### src/rtl/rxuart.sv
// rxuart: asynchronous serial receiver, 8N1 framing by default.
// Optional feature: define RXUART_PARITY_EN for 8E1 framing with o_parity_err.
// The line is resynchronised, the start bit is validated at mid-bit, and every
// following bit is sampled one bit period later.
module rxuart #(
  parameter int unsigned CLOCK_FREQUENCY = 16_000_000,
  parameter int unsigned BAUD_RATE       = 115_200
) (
  input  logic       i_clk,
  input  logic       i_reset,
  input  logic       i_uart_rx,
  output logic [7:0] o_data,
  output logic       o_valid,
  output logic       o_busy,
`ifdef RXUART_PARITY_EN
  output logic       o_parity_err,
`endif
  output logic       o_frame_err
);

  localparam int unsigned BIT_TICKS  = CLOCK_FREQUENCY / BAUD_RATE;
  localparam int unsigned HALF_TICKS = BIT_TICKS / 2;
  localparam logic [15:0] BIT_RELOAD  = 16'(BIT_TICKS - 1);
  localparam logic [15:0] HALF_RELOAD = 16'(HALF_TICKS - 1);

  typedef enum logic [2:0] {
    S_IDLE,
    S_START,
    S_DATA,
`ifdef RXUART_PARITY_EN
    S_PARITY,
`endif
    S_STOP,
    S_BREAK
  } state_t;

  state_t      state, state_n;
  logic        rx_meta, rx_sync;
  logic [15:0] cnt, cnt_n;
  logic [2:0]  idx, idx_n;
  logic [7:0]  shift, shift_n;
  logic [7:0]  data_n;
  logic        valid_n, ferr_n;
`ifdef RXUART_PARITY_EN
  logic        par, par_n;
  logic        perr_n;
`endif

  // Two-flop synchronizer on the asynchronous serial line (idles high).
  always_ff @(posedge i_clk or posedge i_reset) begin
    if (i_reset) begin
      rx_meta <= 1'b1;
      rx_sync <= 1'b1;
    end else begin
      rx_meta <= i_uart_rx;
      rx_sync <= rx_meta;
    end
  end

  // State register for the frame FSM, datapath and registered strobes.
  always_ff @(posedge i_clk or posedge i_reset) begin
    if (i_reset) begin
      state       <= S_IDLE;
      cnt         <= '0;
      idx         <= '0;
      shift       <= '0;
      o_data      <= '0;
      o_valid     <= 1'b0;
      o_frame_err <= 1'b0;
`ifdef RXUART_PARITY_EN
      par          <= 1'b0;
      o_parity_err <= 1'b0;
`endif
    end else begin
      state       <= state_n;
      cnt         <= cnt_n;
      idx         <= idx_n;
      shift       <= shift_n;
      o_data      <= data_n;
      o_valid     <= valid_n;
      o_frame_err <= ferr_n;
`ifdef RXUART_PARITY_EN
      par          <= par_n;
      o_parity_err <= perr_n;
`endif
    end
  end

  // Next-state and datapath logic; every sample is taken when cnt reaches 0.
  always_comb begin
    state_n = state;
    cnt_n   = cnt;
    idx_n   = idx;
    shift_n = shift;
    data_n  = o_data;
    valid_n = 1'b0;
    ferr_n  = 1'b0;
`ifdef RXUART_PARITY_EN
    par_n   = par;
    perr_n  = 1'b0;
`endif
    case (state)
      S_IDLE: begin
        if (!rx_sync) begin
          cnt_n   = HALF_RELOAD;
          state_n = S_START;
        end
      end
      S_START: begin
        if (cnt == '0) begin
          if (!rx_sync) begin
            idx_n   = '0;
            cnt_n   = BIT_RELOAD;
            state_n = S_DATA;
          end else begin
            state_n = S_IDLE;
          end
        end else begin
          cnt_n = cnt - 16'd1;
        end
      end
      S_DATA: begin
        if (cnt == '0) begin
          shift_n = {rx_sync, shift[7:1]};
          cnt_n   = BIT_RELOAD;
          if (idx == 3'd7) begin
`ifdef RXUART_PARITY_EN
            state_n = S_PARITY;
`else
            state_n = S_STOP;
`endif
          end else begin
            idx_n = idx + 3'd1;
          end
        end else begin
          cnt_n = cnt - 16'd1;
        end
      end
`ifdef RXUART_PARITY_EN
      S_PARITY: begin
        if (cnt == '0) begin
          par_n   = rx_sync;
          cnt_n   = BIT_RELOAD;
          state_n = S_STOP;
        end else begin
          cnt_n = cnt - 16'd1;
        end
      end
`endif
      S_STOP: begin
        if (cnt == '0) begin
          if (rx_sync) begin
            data_n  = shift;
            valid_n = 1'b1;
`ifdef RXUART_PARITY_EN
            perr_n  = ^{shift, par};
`endif
            // Leaving at mid-stop-bit lets the next start edge be caught at once.
            state_n = S_IDLE;
          end else begin
            ferr_n  = 1'b1;
            state_n = S_BREAK;
          end
        end else begin
          cnt_n = cnt - 16'd1;
        end
      end
      S_BREAK: begin
        if (rx_sync) state_n = S_IDLE;
      end
      default: state_n = S_IDLE;
    endcase
  end

  assign o_busy = (state != S_IDLE);

endmodule

### config.mk
export PLATFORM = ihp-sg13g2
export DESIGN_NAME = rxuart
export DESIGN_NICKNAME = d
export VERILOG_FILES = /design/src/rtl/rxuart.sv
export SDC_FILE = /design/constraint.sdc
export NUM_CORES = 1
export LEC_CHECK = 0
export ABC_AREA = 0
export BUFFER_PORTS_ARGS = -buffer_cell sg13g2_buf_2
export CORE_MARGIN = 20
export CORE_UTILIZATION = 37
export CTS_BUF_LIST = sg13g2_buf_4 sg13g2_buf_8
export DETAILED_ROUTE_END_ITERATION = 12
export PLACE_DENSITY_LB_ADDON = 0.15
export REMOVE_ABC_BUFFERS = 1
export SLEW_MARGIN = 20
export SYNTH_ARGS = -nofsm -noshare
export SYNTH_HDL_FRONTEND = slang
export SYNTH_SLANG_ARGS = --single-unit
### constraint.sdc
create_clock -name i_clk -period 1.8 [get_ports i_clk]
set_input_delay 0.27 -clock i_clk [delete_from_list [all_inputs] [get_ports i_clk]]
set_output_delay 0.27 -clock i_clk [all_outputs]
set_load 0.02 [all_outputs]
Yosys cells after proc, flatten, opt, wreduce, memory -nomap -nowiden
Index checks and enable logic that the tools add are counted.
{"block": "classes", "muxes": 26, "n_eq_ne": 15, "n_addsub": 2, "n_reduce_logical": 10}
{"op": "$mux W16", "count": 5}
{"op": "$pmux W16 S4", "count": 1}
{"op": "$mux W3", "count": 11}
{"op": "$ne A2 B2 Y1 const B", "count": 9}
{"op": "$logic_not A16 Y1", "count": 1}
{"op": "$sub A16 B1 Y16 const B", "count": 1}
{"op": "$pmux W3 S5", "count": 1}
{"op": "$eq A3 B2 Y1 const B", "count": 2}
{"op": "$eq A3 B3 Y1 const B", "count": 2}
{"op": "$mux W1", "count": 6}
{"op": "$pmux W3 S2", "count": 1}
{"op": "$reduce_and A6 Y1", "count": 1}
{"op": "$reduce_and A5 Y1", "count": 1}
{"op": "$reduce_and A4 Y1", "count": 1}
{"op": "$reduce_bool A4 Y1", "count": 1}
{"op": "$add A3 B1 Y3 const B", "count": 1}
{"op": "$eq A3 B1 Y1 const B", "count": 1}
{"op": "$logic_not A3 Y1", "count": 1}
{"op": "$ne A3 B3 Y1 const B", "count": 1}
{"op": "$reduce_and A3 Y1", "count": 1}
{"op": "$reduce_bool A3 Y1", "count": 1}
{"op": "$mux W2", "count": 1}
{"op": "$reduce_and A2 Y1", "count": 1}
{"op": "$reduce_bool A2 Y1", "count": 1}
{"block": "totals", "wordCells": 62, "inputBits": 3, "regBits": 42, "output_inout_bits": 11}

Logic depth before layout (Yosys ltp)
Gate-level depths: netlist of run 1.
{"block": "depth", "depth_word": 4, "ltp_mapped": 7, "depth_no_buf": 5}

Worst setup path after synthesis of run 1
Ideal clock, no wire load.
{"block": "synth_timing", "path_kind": "register -> register", "from": "reg cnt[4]", "to": "reg o_data[0]", "path_slack_ns": 0.472, "setup_ns": 0.122, "n_path_buf": 1, "required_time_ns": 1.678, "stages_incl_launch_ff": 7, "period_less_slack_ns": 1.328, "arrival_time_ns": 1.206, "cell_sequence": "dfrbpq_1 > nor4_2 > nand2_2 > nor4_2 > nor2b_1 > buf_8 > mux2_1"}
{"block": "synth_via", "elab_chain_cells": 2}
{"element": "from (decl)", "line": "39", "source": "logic [15:0] cnt, cnt_n;"}
{"element": "from (signal assigned)", "line": "76", "source": "cnt <= cnt_n;"}
{"element": "$logic_not A16 Y1", "line": "151", "source": "if (cnt == '0) begin"}
{"element": "$reduce_and A3 Y1 (no line)"}
{"element": "to (signal assigned)", "line": "79", "source": "o_data <= data_n;"}
{"element": "to (decl)", "line": "12", "source": "output logic [7:0] o_data,"}
No other way between the ends.
A chain may end at the register's enable or synchronous reset.

Worst setup path after layout of run 1
{"block": "layout_timing", "from": "reg cnt[9]", "to": "reg o_data[3]"}
The elaborated chain is that of the path after synthesis.

==> results of run 1 <==
-- state kept, by name, indices dropped and copies added, names as in the netlist --
register,flops
rx_meta,1
rx_sync,1
o_frame_err,1
state,3
idx,3
cnt,16
o_data,8
shift,8
o_valid,1
-- power by group --
group / internal, mW / switching (mW)
Clock: 0.194 / 0.212
Sequential: 1.50 / 0.111
Combinational: 0.285 / 0.409
-- synth_stat cells, drive strengths merged --
master,number,area [sq um]
dfrbpq,42,2060
o21ai,20,181
a21oi,17,154
mux2,16,292
nor2,12,87.1
nand2,10,79.8
a21o,9,114
inv,8,43.5
nand2b,8,72.6
nand3,8,72.6
nor4,8,120
buf,7,99.8
nor3,6,61.7
or2,6,56.2
or3,6,76.2
and2,5,45.4
nor2b,4,36.3
nand3b,3,38.1
a221oi,2,29.0
a22oi,2,21.7
and3,2,25.4
or4,2,29.0
xnor2,1,14.5
-- kinds of logic after synthesis --
kind of cell / count (synthesis)
muxes: 16
xor gates and xnor gates: 1
buffers and inverters: 15
and+or+nand+nor: 80
DFF: 42
AOI/OAI and AO/OA: 50
-- worst max path at each step --
stage / from / endpoint / slack [ns] / cells past startpoint
CTS: cnt[9] / o_data[6] / 0.27 / 6
floorplan: cnt[4] / o_data[0] / 0.31 / 5
detailed placement: cnt[9] / o_data[4] / 0.27 / 6
global route: cnt[9] / o_data[6] / 0.15 / 6
global placement: cnt[9] / o_data[6] / 0.30 / 6
finish: cnt[9] / o_data[3] / 0.30 / 6
-- per-stage QoR --
stage / hold slack (ns) / power, mW / utilization
2_1_floorplan: 0.184 / 2.11 / -
3_3_place_gp: 0.185 / 2.31 / 0.398
3_5_place_dp: 0.184 / 2.32 / 0.398
4_1_cts: 0.135 / 2.73 / 0.414
5_1_grt: 0.132 / 2.86 / 0.414
6_report: 0.147 / 2.71 / 0.414
-- area by class of cell --
type,count,area share
Timing Repair Buffer,31,0.0607
Multi-Input combinational cell,147,0.390
Clock inverter,6,0.00792
Clock buffer,9,0.0317
Inverter,8,0.0106
Sequential cell,42,0.499
-- layer usage --
layer,global-route usage,vias up,wire length [microns]
Metal1,-,833,-
Metal2,0.106,709,3110
Metal3,0.0747,12,2870
Metal4,0,0,75
Metal5,0,-,0
-- worst max-delay path, stage by stage (launching register included) --
cell and delay (ns):
dfrbpq_1 0.22, nor4_1 0.30, nand2_2 0.11, nor4_2 0.20, nor2b_1 0.15, buf_1 0.19, mux2_1 0.20
==> key figures, run 1 <==
Layout
  – Final std cells w/o fill: roughly 240
  – Commonest non-fill, non-tap cell in the layout: dfrbpq_1
  – Final instance area: between 0.004 and 0.005 sq mm
  – Syn-to-layout area delta: 8.24%
  – # nets final: about 240
  – Share of cells above drive strength 1: 0.128
  – Fillers: 621
  – Diode count: 0
  – Seq. cell area: 0.00206 sq mm
  – Area of the multi-input gates: 0.00161 sq mm
  – Most frequent cells in the layout: 42 x dfrbpq_1, 20 x o21ai_1, 17 x a21oi_1, 17 x buf_1, 15 x mux2_1

Power
  – Pleak: 379 nW
  – PD cells: 657 mW/mm^2
  – VDD IR-drop max: 3650 uV

Global routing
  – Initial antenna violation count: 0
  – Largest net degree at the start of global routing: 9
  – Vias in the first global route: 1685
  – Total GRT Usage: 0.0442
  – First-pass GRT wire length: between 9000 and 10000 microns
  – Total gr overflow: 0

Clocking
  – CTS H-Tree Depth: 3
  – Clock Sinks: 42
  – Post-CTS resize count: 0
  – Total CTS buffers: 9
  – Root Buffer: buf_4
  – Cts hold-fix bufs: 0
  – Latest clock arrival within the worst-skew pair: 0.23 ns
  – Worst-path clk slew: 0.05 ns
  – Setup bufs post-CTS: 0
  – Clock Path Buffers: 2
  – CTS tree: done

Logic synthesis
  – Cell Area, Synth: 0.00381 sq mm
  – Cell variety after synth: 29
  – Simple-gate portion of the synthesized area: 0.210
  – Largest family of logic cells by synthesized area: simple AND/OR/NAND/NOR gates
  – Register bit total from synthesis: 42
  – Portion of netlist area occupied by mux cells: 0.0767
  – Xor/xnor share of the synthesized area: 0.00381
  – Share of the yosys chip area belonging to registers: 0.540
  – Ys Warns: 1
  – Syn Area/Cell: 18.7 sq um
  – Synth Instances: 204
  – Post-synthesis compound-gate area fraction: 0.131

Status
  – Status: completed

Timing
  – Min Tclk post-route: 1.50 ns
  – Clock Skew: 0.00787 ns
  – Final Cycle Share: 0.832
  – Max-fanout violation count: 0
  – Unrepaired setup endpoints after global routing: false
  – F_max: 668 MHz
  – Worst slew margin: 0.880
  – Final hold vios: 0
  – Final Max Slew Viols: 0
  – Setup_tns: 0 ns
  – Least-Margin Pin Slew: between 0.2 and 0.3 ns
  – Fin worst setup slack: 0.302 ns
  – Setup violators final: 0

Critical path
  – Setup crit end kind: register
  – R2R setup slack: roughly 0.30 ns
  – R2R Path End: o_data[3]
  – R2R Path Start: cnt[9]
  – Req. time, crit path: 1.91 ns
  – Critical path arrival: 1.61 ns
  – CP max FO: 6
  – R2R cell count: 6
  – Crit path kind: reg -> reg
  – Startpoint type of the worst setup path: register

Drt
  – Wire length per cell: around 25 microns
  – Via Count: 1554
  – DRC viols: 0
  – Number of vias per cell: 6.40
  – 1st-iter DRT viols: 65
  – Drt first pass iters: 4
  – Final ANT Viol Nets: 0
  – DRT Wirelength: between 6000 and 7000 microns

Job
  – Max-Cap Viols: 0

Floorplanning
  – Tapcells: 0
  – Starting Density: 0.383
  – Core area: 0.00995 sq mm
  – Die height: 141 microns
  – Number of core rows: 26
  – I/O pins: 14
  – Die area: 0.0200 sq mm
  – Die width: roughly 140 microns

Hold path
  – Hold_sp: i_uart_rx
  – Hold Crit Endpoint: rx_meta
  – HP Class: in -> reg
  – Worst hold path stage count: 2

Placement
  – Place WS: 0.271 ns
  – PortBufs: 13
  – Placed Instances: 228
  – GPL Wtd Cong: 0.464
  – HPWL after DPL: 4500 microns
  – DP Area: 0.00396 sq mm
No activity file was read; power rests on OpenSTA's default activity.
==> run 2: changes to the inputs <==
- clock period: 1.8 -> 1.6 ns (I/O delays scaled with it)
==> run 2 against run 1 <==
Against the previous run: via count increased by 5.1%; total power increased by 14%; maximum frequency increased by 7.1%; design area increased by 0.97%; non-clock buffer count increased by 5; die area unchanged; wire length increased by 3.7%; setup slack got worse by 0.10 ns; hold slack got worse by 0.034 ns; combinational power increased by 19%.
==> key figures, run 2 (same netlist as run 1, synthesis figures left out) <==
Floorplanning
  – Tapcells: 0
  – Starting Density: 0.383
  – I/O pins: 14
  – Die height: 141 microns
  – Number of core rows: 26
  – Core area: 0.00995 sq mm
  – Die area: 0.0200 sq mm
  – Die width: 141 microns

Clocking
  – Total CTS buffers: 9
  – Latest clock arrival within the worst-skew pair: 0.23 ns
  – CTS H-Tree Depth: 3
  – Setup bufs post-CTS: 0
  – Root Buffer: buf_4
  – Clock Path Buffers: 2
  – Worst-path clk slew: roughly 0.050 ns
  – Clock Sinks: 42
  – Cts hold-fix bufs: 0
  – CTS tree: done
  – Post-CTS resize count: 0

Timing
  – Max-fanout violation count: 0
  – Fin worst setup slack: 0.201 ns
  – Min Tclk post-route: 1.40 ns
  – Final Cycle Share: 0.875
  – Clock Skew: 0.00661 ns
  – Least-Margin Pin Slew: 0.251 ns
  – Worst hold slack: 0.113 ns
  – Setup violators final: 0
  – F_max: 715 MHz
  – Final Max Slew Viols: 0
  – Worst slew margin: 0.900
  – Unrepaired setup endpoints after global routing: false
  – Final hold vios: 0
  – Setup_tns: 0 ns

Drt
  – Metal3 WL: 3080 microns
  – Final ANT Viol Nets: 0
  – WL Metal4: 97 microns
  – Drt first pass iters: 4
  – Wire length per cell: 25.3 microns
  – Via Count: 1634
  – Number of vias per cell: 6.59
  – Wl on Metal2: between 3000 and 4000 microns
  – DRT Wirelength: 6280 microns
  – DRC viols: 0
  – 1st-iter DRT viols: 74

Hold path
  – Worst hold path stage count: 2
  – HP Class: in -> reg

Power
  – Pwr Total: 3.08 mW
  – PD cells: 741 mW/mm^2
  – VDD IR-drop max: 5860 uV
  – Pleak: 377 nW

Critical path
  – Req. time, crit path: ~1.7 ns
  – Setup crit end kind: register
  – Critical path arrival: 1.51 ns
  – Startpoint type of the worst setup path: register
  – Crit path kind: reg -> reg
  – R2R cell count: 6
  – CP max FO: 8

Layout
  – # nets final: 247
  – Commonest non-fill, non-tap cell in the layout: dfrbpq_1
  – Finished Core Util: 0.418
  – Largest reg by FF count: cnt
  – Final instance area: 0.00416 sq mm
  – Most frequent cells in the layout: 42 x dfrbpq_1, 20 x o21ai_1, 20 x buf_1
  – Final std cells w/o fill: about 250
  – Biggest regs: cnt: 16 flops, o_data: 8 flops, shift: 8 flops
  – Max reg flops: 16
  – Share of cells above drive strength 1: 0.133
  – Syn-to-layout area delta: 9.29%
  – Diode count: 0

Global routing
  – Vias in the first global route: 1711
  – Largest net degree at the start of global routing: 9
  – Total gr overflow: 0
  – Total GRT Usage: 0.0472
  – Initial antenna violation count: 0
  – First-pass GRT wire length: 10500 microns

Job
  – Max-Cap Viols: 0

Placement
  – Place WS: 0.198 ns
  – PortBufs: 13
  – Placed Instances: 233
  – DP Area: 0.00400 sq mm
  – HPWL after DPL: around 4600 microns
  – GPL Wtd Cong: around 0.46

Status
  – Status: completed
[run 2: cell types whose count changed in the layout (fill, tap and decap cells not counted)]
cell / before / now
buf_1: 17 / 20
buf_2: 14 / 16
[run 2: path summary, 6_finish.rpt]
path                            from         to  slack (ns)
max                           cnt[9]  o_data[3]        0.20
min reg2reg                  rx_meta    rx_sync        0.20
max reg2reg                   cnt[9]  o_data[3]        0.20
min in group asynchronous    i_reset    rx_meta        0.22
max in group asynchronous    i_reset     cnt[4]        0.86
min                        i_uart_rx    rx_meta        0.11
[run 2: layout make-up]
type	count	area (sq um)
Inverter	8	43.5
Fill cell	633	5790
Timing Repair Buffer	36	290
Clock inverter	6	32.7
Clock buffer	9	131
Sequential cell	42	2060
Multi-Input combinational cell	147	1610
[run 2: per-layer routing]
layer | up-vias | global-route usage | share of wire
Metal3 | 22 | 0.0815 | 0.49
Metal5 | - | 0 | 0
Metal1 | 853 | - | -
Metal2 | 759 | 0.111 | 0.49
Metal4 | 0 | 0 | 0.015
[run 2: report_power, final]
group	internal, mW	switching [mW]	total [mW]
combinational	0.336	0.490	0.826
sequential	1.68	0.110	1.80
clock	0.218	0.245	0.463
[run 2: critical path: stages (launching register included)]
cell and delay [ns]:
dfrbpq_1 0.22, nor4_1 0.24, nand2_2 0.11, nor4_2 0.18
nor2b_1 0.18, buf_2 0.17, mux2_1 0.19
